`src/rtl/alu_muldiv_sequencer.sv`:
```
// Multi-cycle unsigned MUL/MULHU/DIVU/REMU sequencer that borrows the shared ALU
// one operation per clock: shift-add multiply and restoring division.
module alu_muldiv_sequencer #(
  parameter int XLEN  = 32,
  parameter int CNT_W = 5
) (
  input  logic            clk,
  input  logic            reset,
  input  logic            start,
  input  logic [1:0]      op,
  input  logic [XLEN-1:0] rs1,
  input  logic [XLEN-1:0] rs2,
  output logic            busy,
  output logic            done,
  output logic [XLEN-1:0] result,
  output logic [3:0]      alu_opr,
  output logic [XLEN-1:0] alu_operand1,
  output logic [XLEN-1:0] alu_operand2,
  input  logic [XLEN-1:0] alu_result
);

  // state | meaning
  // IDLE  | waiting for start; ALU free for the pipeline
  // ITER  | one multiply bit: hi + (lo[0] ? mcand : 0), then shift
  // CMP   | divide: shift remainder in, compare against divisor (SLTU)
  // SUB   | divide: conditional subtract, set quotient bit
  // DONE  | one-cycle done pulse, result valid
  typedef enum logic [2:0] {
    S_IDLE,
    S_ITER,
    S_CMP,
    S_SUB,
    S_DONE
  } state_t;

  localparam logic [1:0] OP_MUL   = 2'b00;
  localparam logic [1:0] OP_DIVU  = 2'b10;
  localparam logic [3:0] ALU_ADD  = 4'b0000;
  localparam logic [3:0] ALU_SUB  = 4'b0001;
  localparam logic [3:0] ALU_SLTU = 4'b0111;

  state_t state, next_state;

  logic [1:0]      op_q;
  logic [CNT_W-1:0] cnt;
  // acc holds hi (multiply) or R (divide); shf holds lo or Q; opd holds mcand or D
  logic [XLEN-1:0] acc;
  logic [XLEN-1:0] shf;
  logic [XLEN-1:0] opd;
  logic            ge_q;

  logic            last;
  logic            carry;
  logic [XLEN-1:0] rs_shift;
  logic [XLEN-1:0] mul_hi_nxt;
  logic [XLEN-1:0] mul_lo_nxt;
  logic [XLEN-1:0] div_rem_nxt;
  logic [XLEN-1:0] div_quo_nxt;

  assign last     = (cnt == CNT_W'(XLEN - 1));
  assign rs_shift = {acc[XLEN-2:0], shf[XLEN-1]};

  // Carry out of the ALU add recovered from operand and sum MSBs.
  assign carry = (alu_operand1[XLEN-1] & alu_operand2[XLEN-1]) |
                 ((alu_operand1[XLEN-1] ^ alu_operand2[XLEN-1]) & ~alu_result[XLEN-1]);

  assign mul_hi_nxt  = {carry, alu_result[XLEN-1:1]};
  assign mul_lo_nxt  = {alu_result[0], shf[XLEN-1:1]};
  assign div_rem_nxt = ge_q ? alu_result : acc;
  assign div_quo_nxt = {shf[XLEN-1:1], shf[0] | ge_q};

  always_ff @(posedge clk or posedge reset) begin
    if (reset) state <= S_IDLE;
    else       state <= next_state;
  end

  always_comb begin
    next_state   = state;
    busy         = 1'b0;
    done         = 1'b0;
    alu_opr      = ALU_ADD;
    alu_operand1 = '0;
    alu_operand2 = '0;
    case (state)
      S_IDLE: begin
        if (start) begin
          if (!op[1])          next_state = S_ITER;
          else if (rs2 == '0)  next_state = S_DONE;
          else                 next_state = S_CMP;
        end
      end
      S_ITER: begin
        busy         = 1'b1;
        alu_operand1 = acc;
        alu_operand2 = shf[0] ? opd : '0;
        if (last) next_state = S_DONE;
      end
      S_CMP: begin
        busy         = 1'b1;
        alu_opr      = ALU_SLTU;
        alu_operand1 = rs_shift;
        alu_operand2 = opd;
        next_state   = S_SUB;
      end
      S_SUB: begin
        busy         = 1'b1;
        alu_opr      = ALU_SUB;
        alu_operand1 = acc;
        alu_operand2 = opd;
        next_state   = last ? S_DONE : S_CMP;
      end
      S_DONE: begin
        done       = 1'b1;
        next_state = S_IDLE;
      end
      default: next_state = S_IDLE;
    endcase
  end

  always_ff @(posedge clk or posedge reset) begin
    if (reset) begin
      op_q   <= '0;
      cnt    <= '0;
      acc    <= '0;
      shf    <= '0;
      opd    <= '0;
      ge_q   <= 1'b0;
      result <= '0;
    end else begin
      case (state)
        S_IDLE: begin
          if (start) begin
            op_q <= op;
            cnt  <= '0;
            acc  <= '0;
            shf  <= rs1;
            opd  <= rs2;
            // Divide by zero skips the datapath entirely.
            if (op[1] && (rs2 == '0))
              result <= (op == OP_DIVU) ? '1 : rs1;
          end
        end
        S_ITER: begin
          acc <= mul_hi_nxt;
          shf <= mul_lo_nxt;
          cnt <= cnt + CNT_W'(1);
          if (last)
            result <= (op_q == OP_MUL) ? mul_lo_nxt : mul_hi_nxt;
        end
        S_CMP: begin
          acc  <= rs_shift;
          shf  <= {shf[XLEN-2:0], 1'b0};
          ge_q <= ~alu_result[0];
        end
        S_SUB: begin
          acc <= div_rem_nxt;
          shf <= div_quo_nxt;
          cnt <= cnt + CNT_W'(1);
          if (last)
            result <= (op_q == OP_DIVU) ? div_quo_nxt : div_rem_nxt;
        end
        default: ;
      endcase
    end
  end

endmodule
```
`config.mk`:
```
export PLATFORM = ihp-sg13g2
export DESIGN_NAME = alu_muldiv_sequencer
export DESIGN_NICKNAME = d
export VERILOG_FILES = /design/src/rtl/alu_muldiv_sequencer.sv
export SDC_FILE = /design/constraint.sdc
export NUM_CORES = 1
export LEC_CHECK = 0
export ABC_CLOCK_PERIOD_IN_PS = 3200
export BUFFER_PORTS_ARGS = -buffer_cell sg13g2_buf_2
export CAP_MARGIN = 20
export CORE_MARGIN = 20
export CORE_UTILIZATION = 30
export DETAILED_ROUTE_END_ITERATION = 8
export PLACE_DENSITY = 0.56
export SLEW_MARGIN = 20
export SYNTH_ARGS = -nofsm -noshare
export SYNTH_HDL_FRONTEND = slang
export SYNTH_SLANG_ARGS = --single-unit
```
`constraint.sdc`:
```
create_clock -name clk -period 3.2 [get_ports clk]
set_clock_uncertainty 0.05 [all_clocks]
set_input_delay 0.32 -clock clk [delete_from_list [all_inputs] [get_ports clk]]
set_output_delay 0.32 -clock clk [all_outputs]
set_load 0.01 [all_outputs]
```
Word-level counts from Yosys, hierarchy flattened --
Cells that the tools add are included.
Storage, ports and cells: output and inout port bits 102, memories 0, register bits 139, memory bits (read-only) 0, RAM bits 0, bits in latches 0
Operators by class: multiplexer cells 27, equality and inequality tests 11, divide/modulo/power cells 0, $lt $le $gt $ge 0, reduce and logical (&&, ||, !) cells 17, bitwise operators 8, shift-type cells 0, add/subtract/negate cells 1, $mul 0
Operators with widths (number):
- two-way mux 32 bit | 11
- one-hot mux 32 bit (4 select lines) | 2
- one-hot mux 32 bit (2 select lines) | 2
- one-hot mux 32 bit (3 select lines) | 1
- logical NOT 32 bit | 1
- two-way mux 3 bit | 5
- one-hot mux 3 bit (4 select lines) | 1
- one-hot mux 5 bit (2 select lines) | 1
- inequality test 2 bit, second input constant | 4
- AND reduction 2 bit | 4
- == test 3 x 2 -> 1 bit, second input constant | 2
- one-hot mux 3 bit (2 select lines) | 1
- nonzero test 3 bit | 2
- adder 5 x 1 -> 5 bit, second input constant | 1
- == test 5 bit, second input constant | 1
- two-way mux 5 bit | 1
- AND reduction 5 bit | 1
- == test 2 bit, second input constant | 2
- nonzero test 4 bit | 1
- OR reduction 2 bit | 2
- == test 3 x 1 -> 1 bit, second input constant | 1
- == test 3 bit, second input constant | 1
- logical NOT 3 bit | 1
- NOT 1 bit | 3
- other kinds (9) | 12

Logic depth before layout (Yosys ltp) --
Gate-level depths: netlist of run 1.
word-level depth 9, gate-level depth with buffers 9, mapped depth without buffers 5

Least setup slack after synthesis of run 1 --
OpenSTA, ideal clock, no wires.
kind reg-to-output, start point reg state[0], end point out alu_operand1[10], cell stages (with the launch flop) 9, slack 1.932 ns, arrival 0.898 ns, path buffers 5, cells stage by stage dfrbpq_1 -> buf_8 -> nor2b_1 -> buf_2 -> buf_4 -> buf_4 -> buf_2 -> a22oi_1 -> inv_1
Between the ends: word-level cells in the longest chain between the ends 3, elaborated cells between the ends (all ways) 5
RTL lines:
- start, declared | line 42 | state_t state, next_state;
- start signal, assigned | line 74 | else state <= next_state;
- == test 3 x 1 -> 1 bit / == test 3 x 2 -> 1 bit (equally long branches) | line 84 | case (state)
- OR reduction 2 bit (no line)
- one-hot mux 32 bit (2 select lines) (*) | line 84
- end, declared | line 17 | output logic [XLEN-1:0] alu_operand1,
Mark *: on every way between the ends. The rest lies on a longest branch, timed or not.

Final worst setup path of run 1 --
start point reg state[2], end point out alu_operand1[1]
The elaborated chain is that of the path after synthesis.

==> flow_results.xml, run 1 <==
<?xml version="1.0" encoding="UTF-8"?>
<metrics>
  <group name="routing">
    <metric name="firstDrtPassIters" unit="">4</metric>
    <metric name="metal4_wirelength" unit="um">943</metric>
    <metric name="initialDrtViolationCount" unit="">406</metric>
    <metric name="route.layer.metal2.wl" unit="um">21000</metric>
    <metric name="drt-total-wl" unit="um">43300</metric>
    <metric name="routed_wire_length_per_instance" unit="um">34.0</metric>
    <metric name="routed-via-count" unit="">8316</metric>
    <metric name="post_drt_via_cell_ratio" unit="">6.52</metric>
    <metric name="ant_nets" unit="">0</metric>
    <metric name="drc_errors" unit="">0</metric>
    <metric name="metal3_length" unit="um">21400</metric>
  </group>
  <group name="timing">
    <metric name="finalSetupViolations" unit="">0</metric>
    <metric name="setup_repair_after_global_routing_missed_its_margin" unit="">false</metric>
    <metric name="relSlewSlack" unit="%">82.0</metric>
    <metric name="fin_setup_tns" unit="ps">0</metric>
    <metric name="worst_pin_slew" unit="ps">452</metric>
    <metric name="drv_fanout" unit="">1</metric>
    <metric name="share_of_the_clock_period_used_by_the_worst_path" unit="%">72.2</metric>
    <metric name="hold_viol_final" unit="">0</metric>
    <metric name="final.min_clock_period" unit="ps">2310</metric>
    <metric name="slew_violations" unit="">0</metric>
    <metric name="fmax" unit="MHz">433</metric>
  </group>
  <group name="critical_path">
    <metric name="slowest_delay" unit="ps">370</metric>
    <metric name="worst-r2r-cell-count" unit="">8</metric>
    <metric name="startpoint_type" unit="">flop</metric>
    <metric name="setup_crit_end_kind" unit="">primary output</metric>
    <metric name="r2r-start" unit="">state[0]</metric>
    <metric name="worst-r2r-setup-slack" unit="ps">1210</metric>
    <metric name="cp_delay_by_family_top" unit="">buffers and inverters</metric>
    <metric name="crit_path_start" unit="">state[2]</metric>
    <metric name="critical_path_buf_inv_count" unit="">4</metric>
    <metric name="worstPathRequired" unit="ps">2830</metric>
    <metric name="category_of_the_critical_setup_timing_path" unit="">reg2out</metric>
    <metric name="timing.critical_path.fanout_max" unit="">8</metric>
    <metric name="timing.critical_path.arrival" unit="ps">1940</metric>
    <metric name="timing.critical_path.cells" unit="">nand2b_2, nor2_1, buf_1, buf_1, a22oi_1, inv_1, buf_2</metric>
    <metric name="max_stage_delay_cell_worst_path" unit="">nor2_1</metric>
    <metric name="critPathMostFrequentCell" unit="">buf_1</metric>
    <metric name="critical_path.reg2reg.endpoint" unit="">result[17]</metric>
  </group>
  <group name="flow_run">
    <metric name="max_cap_violations" unit="">0</metric>
  </group>
  <group name="final_layout">
    <metric name="num-nets-final" unit="">1367</metric>
    <metric name="final_cells" unit="">1275</metric>
    <metric name="n_antenna_cell" unit="">0</metric>
    <metric name="layout.core_utilization" unit="%">37.4</metric>
    <metric name="synthToLayoutAreaGrowth" unit="%">21.4</metric>
    <metric name="post_route_cells_drive_above_1_share" unit="%">20.3</metric>
  </group>
  <group name="synth">
    <metric name="yosysSeqAreaShare" unit="%">42.0</metric>
    <metric name="most_repeated_cell_in_the_gate_level_netlist_after_synthesis" unit="">mux2_1</metric>
    <metric name="postSynthAreaPerCell" unit="sq um">16.8</metric>
    <metric name="synth_simple_gate_area_share" unit="%">8.10</metric>
    <metric name="post_synth_instance_area" unit="sq um">16200</metric>
    <metric name="yosys-top-cells-area" unit="">dfrbpq_1, mux2_1, o21ai_1</metric>
    <metric name="synth-xor-area-share" unit="%">0</metric>
    <metric name="synth.net_count" unit="">1065</metric>
    <metric name="synth_seq_cells" unit="">139</metric>
    <metric name="yosysTopAreaCell" unit="">dfrbpq_1</metric>
    <metric name="ys_warn_count" unit="">1</metric>
    <metric name="mux_contribution_to_synthesized_area" unit="%">21.6</metric>
    <metric name="netlist.area_leader.share" unit="%">42.0</metric>
    <metric name="synth_compound_gate_area_share" unit="%">20.6</metric>
    <metric name="largest_family_of_logic_cells_by_synthesized_area" unit="">multiplexers</metric>
    <metric name="ys_top_cells_by_count" unit="">mux2_1, o21ai_1, dfrbpq_1</metric>
    <metric name="synth-main-ff-cell" unit="">dfrbpq_1</metric>
    <metric name="synth.distinct_cells" unit="">30</metric>
    <metric name="cell_count_after_synthesis" unit="">964</metric>
  </group>
  <group name="pwr">
    <metric name="peakVddDrop" unit="V">0.00378</metric>
    <metric name="p_leak" unit="uW">2.18</metric>
    <metric name="power.density" unit="nW/um^2">250</metric>
  </group>
  <group name="floorplanning">
    <metric name="fp.dieH" unit="um">272</metric>
    <metric name="row_count" unit="">60</metric>
    <metric name="tap_cells" unit="">0</metric>
    <metric name="design.core.area" unit="sq um">52600</metric>
    <metric name="start_util" unit="%">30.8</metric>
    <metric name="chipWidth" unit="um">272</metric>
    <metric name="num_io_pins" unit="">203</metric>
    <metric name="dieArea" unit="sq um">74200</metric>
  </group>
  <group name="clock_network">
    <metric name="cts.clk_slew.worst_paths" unit="ps">30</metric>
    <metric name="cts_repair_resize_count" unit="">0</metric>
    <metric name="clock_sink_count" unit="">139</metric>
    <metric name="cts_post_setup_buffers_inserted" unit="">0</metric>
    <metric name="clock_latency" unit="ps">390</metric>
    <metric name="post_cts_hold_buffer_count" unit="">0</metric>
    <metric name="cts_buffers" unit="">49</metric>
    <metric name="htree_levels" unit="">5</metric>
    <metric name="tritoncts" unit="">built</metric>
    <metric name="max-clock-path-buffers" unit="">3</metric>
    <metric name="cts_root_buffer" unit="">buf_8</metric>
  </group>
  <group name="run_status">
    <metric name="run_status" unit="">finished, violations left</metric>
    <metric name="failed_checks" unit="">fanout limit</metric>
  </group>
  <group name="global_route">
    <metric name="vias_in_the_first_global_route" unit="">8936</metric>
    <metric name="grt_util_metal2" unit="%">16.9</metric>
    <metric name="grt_start_max_net_pins" unit="">17</metric>
    <metric name="global_route_metal3_usage" unit="%">13.4</metric>
    <metric name="wire_length_of_the_first_global_routing_pass" unit="um">64200</metric>
    <metric name="antenna_found_initial" unit="">0</metric>
    <metric name="grt_overflow_total" unit="">0</metric>
    <metric name="globalRouteTotalUtil" unit="%">7.52</metric>
    <metric name="grt-busiest-layer" unit="">Metal2</metric>
    <metric name="gr-usage-metal4" unit="%">0.00583</metric>
  </group>
  <group name="worst_hold_path">
    <metric name="worst_hold_path.num_cells" unit="">2</metric>
    <metric name="holdCritPathClass" unit="">in2reg</metric>
    <metric name="min_delay_worst_endpoint" unit="">opd[3]</metric>
    <metric name="timing.hold.worst.start" unit="">rs2[3]</metric>
  </group>
  <group name="placed_design">
    <metric name="port-buffer-count" unit="">201</metric>
    <metric name="placed_cells_incl_taps" unit="">1215</metric>
    <metric name="finalWeightedCongestion" unit="">0.573</metric>
    <metric name="dp_hpwl" unit="um">34000</metric>
  </group>
</metrics>
[layer usage]
metal   up-vias  share of wire [%]
Metal1     4219                  -
Metal2     3918                 48
Metal3      179                 49
Metal4        0                2.2
Metal5        -                  0
[how the worst max path moves through the flow]
| stage | end | slack, ps | cells after the start |
|---|---|---|---|
| floorplan | acc[0] | 250 | 1 |
| global placement | result[18] | 1190 | 8 |
| detailed placement | result[17] | 1180 | 8 |
| CTS | alu_operand1[1] | 870 | 7 |
| global route | alu_operand1[1] | 680 | 7 |
| finish | alu_operand1[1] | 890 | 7 |
[stage by stage]
step | hold WS [ps] | power, uW | instance area [sq um] | setup slack (ps)
floorplan | 247 | 2640 | 16200 | 250
global placement | 258 | 2780 | 18100 | 1190
detailed placement | 259 | 2790 | 18100 | 1180
CTS | 65.6 | 4950 | 19700 | 870
global route | 65.3 | 5080 | 19700 | 682
finish | 102 | 4930 | 19700 | 888
[where the power goes]
| group | internal [uW] | switching, uW |
|---|---|---|
| sequential | 2380 | 47.5 |
| clock | 1490 | 665 |
| combinational | 167 | 173 |
| total | 4040 | 885 |
[layout make-up]
cell class,count,area (sq um)
clock buffer,49,1500
clock inverter,11,59.9
fill,3363,32900
inverter,48,263
multi-input combinational,681,8160
sequential,139,6810
tie,1,7.26
timing repair buffer,346,2880
[cell families (layout without fill, tap and decap cells)]
family / Yosys count / count (layout)
buffers and inverters: 143 / 454
flip-flops: 139 / 139
other: 1 / 1
multiplexers: 193 / 193
AND/OR/NAND/NOR: 149 / 149
AO/OA/AOI/OAI: 339 / 339
[placed cells by master, fill, tap and decap left out, types with 16 or more instances in the layout]
cell      synthesis  final
dfrbpq_1        139    139
buf_2            39    203
mux2_1          193    193
a22oi_1         133    133
a21oi_1          38     38
buf_16            3     16
nor2b_1          67     67
buf_1            43    143
nor2_1           39     39
buf_8             3     33
o21ai_1         162    162
inv_1            47     58
[flip-flops by register name, summed over array words and instances (netlist names)]
register / flops
state: 3
ge_q: 1
cnt: 5
op_q: 2
acc: 32
shf: 32
opd: 32
result: 32
No activity file was read; power rests on OpenSTA's default activity.
==> run 2: changes to the inputs <==
--- a/config.mk
+++ b/config.mk
@@ -5,13 +5,13 @@
 export SDC_FILE = /design/constraint.sdc
 export NUM_CORES = 1
 export LEC_CHECK = 0
-export ABC_CLOCK_PERIOD_IN_PS = 3200
+export ABC_CLOCK_PERIOD_IN_PS = 2100
 export BUFFER_PORTS_ARGS = -buffer_cell sg13g2_buf_2
 export CAP_MARGIN = 20
 export CORE_MARGIN = 20
 export CORE_UTILIZATION = 30
 export DETAILED_ROUTE_END_ITERATION = 8
-export PLACE_DENSITY = 0.56
+export PLACE_DENSITY = 0.57
 export SLEW_MARGIN = 20
 export SYNTH_ARGS = -nofsm -noshare
 export SYNTH_HDL_FRONTEND = slang
==> constraint.sdc (replaced) <==
create_clock -name clk -period 2.1 [get_ports clk]
set_clock_uncertainty 0.05 [all_clocks]
set_input_delay 0.21 -clock clk [delete_from_list [all_inputs] [get_ports clk]]
set_output_delay 0.21 -clock clk [all_outputs]
set_load 0.01 [all_outputs]
==> run 2 against run 1 <==
Compared with the run above:
- final cell count up 3.9%
- the flow still finishes with violations (fanout limit)
- count of clock-buffer cells in the layout unchanged
- core utilization up 1.5 points
- sequential power up 52%
- highest routed layer unchanged
- critical endpoint is now alu_operand1[13]
==> flow_results.xml, run 2 (synthesis gave the netlist of run 1 again) <==
<?xml version="1.0" encoding="UTF-8"?>
<metrics>
  <group name="placed_design">
    <metric name="finalWeightedCongestion" unit="">0.583</metric>
    <metric name="port-buffer-count" unit="">201</metric>
    <metric name="dp_hpwl" unit="um">34800</metric>
  </group>
  <group name="timing">
    <metric name="drv_fanout" unit="">1</metric>
    <metric name="slew_violations" unit="">0</metric>
    <metric name="relSlewSlack" unit="%">85.0</metric>
    <metric name="finalSetupViolations" unit="">0</metric>
    <metric name="fmax" unit="MHz">525</metric>
    <metric name="hold_viol_final" unit="">0</metric>
    <metric name="final.min_clock_period" unit="ps">1900</metric>
    <metric name="setup_repair_after_global_routing_missed_its_margin" unit="">false</metric>
    <metric name="fin_setup_tns" unit="ps">0</metric>
    <metric name="share_of_the_clock_period_used_by_the_worst_path" unit="%">90.6</metric>
    <metric name="worst_pin_slew" unit="ps">376</metric>
  </group>
  <group name="final_layout">
    <metric name="layout_common_cells" unit="">buf_2, mux2_1, o21ai_1</metric>
    <metric name="synthToLayoutAreaGrowth" unit="%">26.1</metric>
    <metric name="num-nets-final" unit="">1417</metric>
    <metric name="final_common_cell" unit="">buf_2</metric>
    <metric name="post_route_cells_drive_above_1_share" unit="%">21.4</metric>
    <metric name="n_antenna_cell" unit="">0</metric>
  </group>
  <group name="floorplanning">
    <metric name="num_io_pins" unit="">203</metric>
    <metric name="chipWidth" unit="um">272</metric>
    <metric name="row_count" unit="">60</metric>
    <metric name="design.core.area" unit="sq um">52600</metric>
    <metric name="dieArea" unit="sq um">74200</metric>
    <metric name="tap_cells" unit="">0</metric>
    <metric name="start_util" unit="%">30.8</metric>
    <metric name="fp.dieH" unit="um">272</metric>
  </group>
  <group name="flow_run">
    <metric name="max_cap_violations" unit="">0</metric>
  </group>
  <group name="routing">
    <metric name="routed-via-count" unit="">8627</metric>
    <metric name="metal3_length" unit="um">22100</metric>
    <metric name="drc_errors" unit="">0</metric>
    <metric name="route.layer.metal2.wl" unit="um">22300</metric>
    <metric name="metal4_wirelength" unit="um">1120</metric>
    <metric name="drt-total-wl" unit="um">45600</metric>
    <metric name="post_drt_via_cell_ratio" unit="">6.51</metric>
    <metric name="firstDrtPassIters" unit="">4</metric>
    <metric name="routed_wire_length_per_instance" unit="um">34.4</metric>
    <metric name="initialDrtViolationCount" unit="">458</metric>
    <metric name="ant_nets" unit="">0</metric>
  </group>
  <group name="pwr">
    <metric name="p_comb_share" unit="%">7.4</metric>
    <metric name="power.share.switching" unit="%">17.9</metric>
    <metric name="seqPwrFrac" unit="%">49.1</metric>
    <metric name="post-layout-total-power" unit="uW">7550</metric>
    <metric name="p_leak" unit="uW">2.15</metric>
    <metric name="peakVddDrop" unit="V">0.00405</metric>
    <metric name="net-switching-power" unit="uW">1350</metric>
    <metric name="cellInternalPower" unit="uW">6190</metric>
    <metric name="power.density" unit="nW/um^2">369</metric>
    <metric name="power.share.clock" unit="%">43.5</metric>
  </group>
  <group name="clock_network">
    <metric name="clock_latency" unit="ps">370</metric>
    <metric name="max-clock-path-buffers" unit="">3</metric>
    <metric name="cts.clk_slew.worst_paths" unit="ps">30</metric>
    <metric name="cts_buffers" unit="">49</metric>
    <metric name="clock_sink_count" unit="">139</metric>
    <metric name="cts_root_buffer" unit="">buf_8</metric>
    <metric name="htree_levels" unit="">5</metric>
    <metric name="tritoncts" unit="">built</metric>
    <metric name="cts_post_setup_buffers_inserted" unit="">0</metric>
  </group>
  <group name="global_route">
    <metric name="wire_length_of_the_first_global_routing_pass" unit="um">67000</metric>
    <metric name="grt_start_max_net_pins" unit="">17</metric>
    <metric name="grt_overflow_total" unit="">0</metric>
    <metric name="antenna_found_initial" unit="">0</metric>
    <metric name="globalRouteTotalUtil" unit="%">7.92</metric>
    <metric name="vias_in_the_first_global_route" unit="">9050</metric>
  </group>
  <group name="critical_path">
    <metric name="timing.critical_path.fanout_max" unit="">8</metric>
    <metric name="startpoint_type" unit="">flop</metric>
    <metric name="timing.critical_path.arrival" unit="ps">1640</metric>
    <metric name="category_of_the_critical_setup_timing_path" unit="">reg2out</metric>
    <metric name="worstPathRequired" unit="ps">1840</metric>
    <metric name="setup_crit_end_kind" unit="">primary output</metric>
  </group>
  <group name="run_status">
    <metric name="run_status" unit="">finished, violations left</metric>
    <metric name="failed_checks" unit="">fanout limit</metric>
  </group>
  <group name="worst_hold_path">
    <metric name="holdCritPathClass" unit="">in2reg</metric>
  </group>
</metrics>
[run 2: cell count changes in the layout (fill, tap and decap cells not counted), moves of 2 or more]
cell	previous run	this run
dlygate4sd3_1	0	33
buf_4	0	4
buf_2	203	219
buf_1	143	138
buf_8	33	35
[run 2: worst paths after layout]
path	startpoint	to	slack, ps	cells past startpoint
worst max register to register	state[2]	result[16]	470	8
worst max-delay path	state[2]	alu_operand1[13]	200	9
worst min register to register	result[20]	result[20]	260	1
worst min-delay path	op[1]	op_q[1]	60	4
max in group asynchronous	reset	state[1]	1340	4
min in group asynchronous	reset	shf[1]	250	3
[run 2: layer usage]
layer / track usage (%) / part of all wire, % / vias to the layer above
Metal5: 0 / 0 / -
Metal4: 0.105 / 2.4 / 0
Metal3: 13.8 / 49 / 192
Metal2: 18.2 / 49 / 4097
Metal1: - / - / 4338
[run 2: area by class of cell]
type                       count  area (sq um)
inverter                      48           265
timing repair buffer         396          3630
fill                        3283         32100
sequential                   139          6810
clock inverter                11          59.9
multi-input combinational    681          8170
tie                            1          7.26
clock buffer                  49          1500
[run 2: repair_timing]
item / 4_1_cts / 5_1_grt
endpoints found under the hold margin: 33 / 0
endpoints found under the setup margin: 0 / 42
hold buffers: 33 / 0
gates resized for setup: 0 / 8
[run 2: critical path: stages (launching register included)]
cell	delay [ps]
dfrbpq_1	240
buf_1	130
nand2b_2	140
nor2_1	130
buf_2	160
buf_2	150
buf_2	140
a22oi_1	70
inv_1	40
buf_2	90
[run 2: power groups by stage]
stage               clock [uW]  sequential, uW  combinational, uW
finish                    3280            3700                561
global route              3450            3710                615
CTS                       3320            3700                560
detailed placement           0            3730                519
global placement             0            3730                517
floorplan                    0            3710                304
[run 2: metrics by stage]
stage	hold WS [ps]	setup WS (ps)	utilization [%]	area, sq um	instances
after CTS	30.8	23.3	38.8	20400	1325
after global routing	40.2	17.9	38.9	20400	1325
final	59.3	197	38.9	20400	1325
after global placement	258	420	34.8	18300	1232
after floorplan	247	420	-	16200	964
after detailed placement	259	410	34.8	18300	1232
==> run 3: changes to the inputs <==
--- a/config.mk
+++ b/config.mk
@@ -5,13 +5,13 @@
 export SDC_FILE = /design/constraint.sdc
 export NUM_CORES = 1
 export LEC_CHECK = 0
-export ABC_CLOCK_PERIOD_IN_PS = 2100
+export ABC_CLOCK_PERIOD_IN_PS = 2400
 export BUFFER_PORTS_ARGS = -buffer_cell sg13g2_buf_2
 export CAP_MARGIN = 20
 export CORE_MARGIN = 20
 export CORE_UTILIZATION = 30
 export DETAILED_ROUTE_END_ITERATION = 8
-export PLACE_DENSITY = 0.57
+export PLACE_DENSITY = 0.56
 export SLEW_MARGIN = 20
 export SYNTH_ARGS = -nofsm -noshare
 export SYNTH_HDL_FRONTEND = slang
==> constraint.sdc (replaced) <==
create_clock -name clk -period 2.4 [get_ports clk]
set_clock_uncertainty 0.05 [all_clocks]
set_input_delay 0.24 -clock clk [delete_from_list [all_inputs] [get_ports clk]]
set_output_delay 0.24 -clock clk [all_outputs]
set_load 0.01 [all_outputs]
==> run 3 against run 2 <==
Compared with the run above:
- the run still ends with fanout limit unresolved
- non-clock buffer count fell by 30
- count of clock-buffer cells in the layout did not move
- via count fell by 1.8%
- global-route usage fell by 0.25 points
- worst setup slack got worse by 8.1 ps
- clock power fell by 13%
- wire length fell by 2.3%
- highest routed layer is now Metal5
==> flow_results.xml, run 3 (synthesis gave the netlist of run 1 again) <==
<?xml version="1.0" encoding="UTF-8"?>
<metrics>
  <group name="run_status">
    <metric name="run_status" unit="">finished, violations left</metric>
    <metric name="failed_checks" unit="">fanout limit</metric>
  </group>
  <group name="final_layout">
    <metric name="finalInstanceArea" unit="sq um">20000</metric>
    <metric name="n_antenna_cell" unit="">0</metric>
    <metric name="num-nets-final" unit="">1387</metric>
    <metric name="post_route_cells_drive_above_1_share" unit="%">21.0</metric>
    <metric name="synthToLayoutAreaGrowth" unit="%">23.6</metric>
    <metric name="filler_cell_count" unit="">3326</metric>
    <metric name="area_used_by_multi_input_combinational_logic" unit="sq um">8160</metric>
    <metric name="register_area" unit="sq um">6810</metric>
    <metric name="final_common_cell" unit="">buf_2</metric>
    <metric name="layout_common_cells" unit="">buf_2, mux2_1, o21ai_1</metric>
  </group>
  <group name="critical_path">
    <metric name="timing.critical_path.arrival" unit="ps">1920</metric>
    <metric name="critPathMostFrequentCell" unit="">buf_2</metric>
    <metric name="cp_delay_by_family_top" unit="">buffers and inverters</metric>
    <metric name="setup_crit_end_kind" unit="">primary output</metric>
    <metric name="startpoint_type" unit="">flop</metric>
    <metric name="critical_path_buf_inv_count" unit="">6</metric>
    <metric name="worstPathRequired" unit="ps">2110</metric>
    <metric name="timing.critical_path.fanout_max" unit="">8</metric>
    <metric name="timing.critical_path.cells" unit="">buf_2, nand2b_2, nor2_1, buf_1, buf_2, buf_1, a22oi_1, inv_1, buf_2</metric>
    <metric name="slowest_delay" unit="ps">240</metric>
    <metric name="category_of_the_critical_setup_timing_path" unit="">reg2out</metric>
    <metric name="max_stage_delay_cell_worst_path" unit="">dfrbpq_1</metric>
  </group>
  <group name="global_route">
    <metric name="wire_length_of_the_first_global_routing_pass" unit="um">65100</metric>
    <metric name="vias_in_the_first_global_route" unit="">8868</metric>
    <metric name="grt_overflow_total" unit="">0</metric>
    <metric name="grt_start_max_net_pins" unit="">17</metric>
    <metric name="globalRouteTotalUtil" unit="%">7.67</metric>
    <metric name="antenna_found_initial" unit="">0</metric>
  </group>
  <group name="pwr">
    <metric name="cellInternalPower" unit="uW">5410</metric>
    <metric name="power.share.clock" unit="%">43.4</metric>
    <metric name="power.share.switching" unit="%">17.7</metric>
    <metric name="peakVddDrop" unit="V">0.0104</metric>
    <metric name="seqPwrFrac" unit="%">49.4</metric>
    <metric name="p_comb_share" unit="%">7.2</metric>
    <metric name="power.density" unit="nW/um^2">328</metric>
    <metric name="p_leak" unit="uW">2.17</metric>
    <metric name="net-switching-power" unit="uW">1160</metric>
  </group>
  <group name="routing">
    <metric name="drt-total-wl" unit="um">44500</metric>
    <metric name="ant_nets" unit="">0</metric>
    <metric name="initialDrtViolationCount" unit="">485</metric>
    <metric name="routed-via-count" unit="">8472</metric>
    <metric name="routed_wire_length_per_instance" unit="um">34.4</metric>
    <metric name="metal3_length" unit="um">21400</metric>
    <metric name="metal4_wirelength" unit="um">1610</metric>
    <metric name="post_drt_via_cell_ratio" unit="">6.54</metric>
    <metric name="drc_errors" unit="">0</metric>
    <metric name="firstDrtPassIters" unit="">5</metric>
    <metric name="route.layer.metal2.wl" unit="um">21400</metric>
  </group>
  <group name="timing">
    <metric name="fin_setup_tns" unit="ps">0</metric>
    <metric name="relSlewSlack" unit="%">84.1</metric>
    <metric name="worst_pin_slew" unit="ps">400</metric>
    <metric name="final.min_clock_period" unit="ps">2210</metric>
    <metric name="setup_repair_after_global_routing_missed_its_margin" unit="">false</metric>
    <metric name="hold_viol_final" unit="">0</metric>
    <metric name="slew_violations" unit="">0</metric>
    <metric name="drv_fanout" unit="">1</metric>
    <metric name="finalSetupViolations" unit="">0</metric>
    <metric name="fmax" unit="MHz">452</metric>
    <metric name="share_of_the_clock_period_used_by_the_worst_path" unit="%">92.1</metric>
  </group>
  <group name="floorplanning">
    <metric name="design.core.area" unit="sq um">52600</metric>
    <metric name="row_count" unit="">60</metric>
    <metric name="fp.dieH" unit="um">272</metric>
    <metric name="dieArea" unit="sq um">74200</metric>
    <metric name="num_io_pins" unit="">203</metric>
    <metric name="start_util" unit="%">30.8</metric>
    <metric name="chipWidth" unit="um">272</metric>
    <metric name="tap_cells" unit="">0</metric>
  </group>
  <group name="flow_run">
    <metric name="max_cap_violations" unit="">0</metric>
  </group>
  <group name="clock_network">
    <metric name="htree_levels" unit="">5</metric>
    <metric name="max-clock-path-buffers" unit="">3</metric>
    <metric name="clock_sink_count" unit="">139</metric>
    <metric name="cts.clk_slew.worst_paths" unit="ps">30</metric>
    <metric name="tritoncts" unit="">built</metric>
    <metric name="cts_buffers" unit="">49</metric>
    <metric name="cts_root_buffer" unit="">buf_8</metric>
    <metric name="clock_latency" unit="ps">370</metric>
  </group>
  <group name="placed_design">
    <metric name="port-buffer-count" unit="">201</metric>
    <metric name="finalWeightedCongestion" unit="">0.577</metric>
    <metric name="dp_hpwl" unit="um">34600</metric>
    <metric name="dpl_cell_area" unit="sq um">18200</metric>
  </group>
  <group name="worst_hold_path">
    <metric name="holdCritPathClass" unit="">in2reg</metric>
  </group>
</metrics>
## run 3: cell count changes in the layout (fill, tap and decap cells not counted)
cell,change
buf_1,-5
buf_2,-7
buf_4,-3
buf_8,-1
dlygate4sd3_1,-14
nor2b_1,+1
nor2b_2,-1
## run 3: stage by stage
step / cells / power, uW / hold slack [ps] / setup WS (ps) / util (%)
after global placement: 1216 / 3710 / 258 / 557 / 34.6
after detailed placement: 1216 / 3720 / 259 / 503 / 34.6
after CTS: 1294 / 6600 / 0.244 / 156 / 38.1
after floorplan: 964 / 3510 / 247 / 690 / -
final: 1295 / 6570 / 25.6 / 189 / 38.1
after global routing: 1295 / 6770 / 2.07 / 13.5 / 38.1
## run 3: timing repair
item | in CTS | in global routing
setup buffers | 0 | 0
endpoints found under the hold margin | 18 | 1
hold buffers | 18 | 1
endpoints found under the setup margin | 0 | 1
resized for setup | 0 | 1
## run 3: power groups by stage
stage                     logic (uW)  clock network [uW]  registers (uW)
final                            474                2850            3240
after global routing             520                3000            3250
after CTS                        473                2890            3240
after detailed placement         451                   0            3260
after global placement           448                   0            3260
after floorplan                  266                   0            3250
## run 3: worst paths after layout
path	depth (start not counted)	slack [ps]	start	to
worst max register to register	9	520	state[0]	result[19]
min in group asynchronous	2	120	reset	shf[7]
worst min register to register	1	260	opd[3]	opd[3]
max in group asynchronous	5	1440	reset	shf[22]
worst max-delay path	9	190	state[2]	alu_operand1[12]
worst min-delay path	2	30	op[0]	op_q[0]
## run 3: layout make-up
class / instances / area share, %
inverter: 48 / 1.32
clock inverter: 11 / 0.299
timing repair buffer: 366 / 16.1
multi-input combinational: 681 / 40.7
tie: 1 / 0.0362
sequential: 139 / 34.0
clock buffer: 49 / 7.50
## run 3: routing by layer
layer	up-vias	global-route usage, %	part of all wire, %
Metal5	-	0	0.16
Metal4	15	0.262	3.6
Metal1	4269	-	-
Metal3	262	13.3	48
Metal2	3926	17.6	48
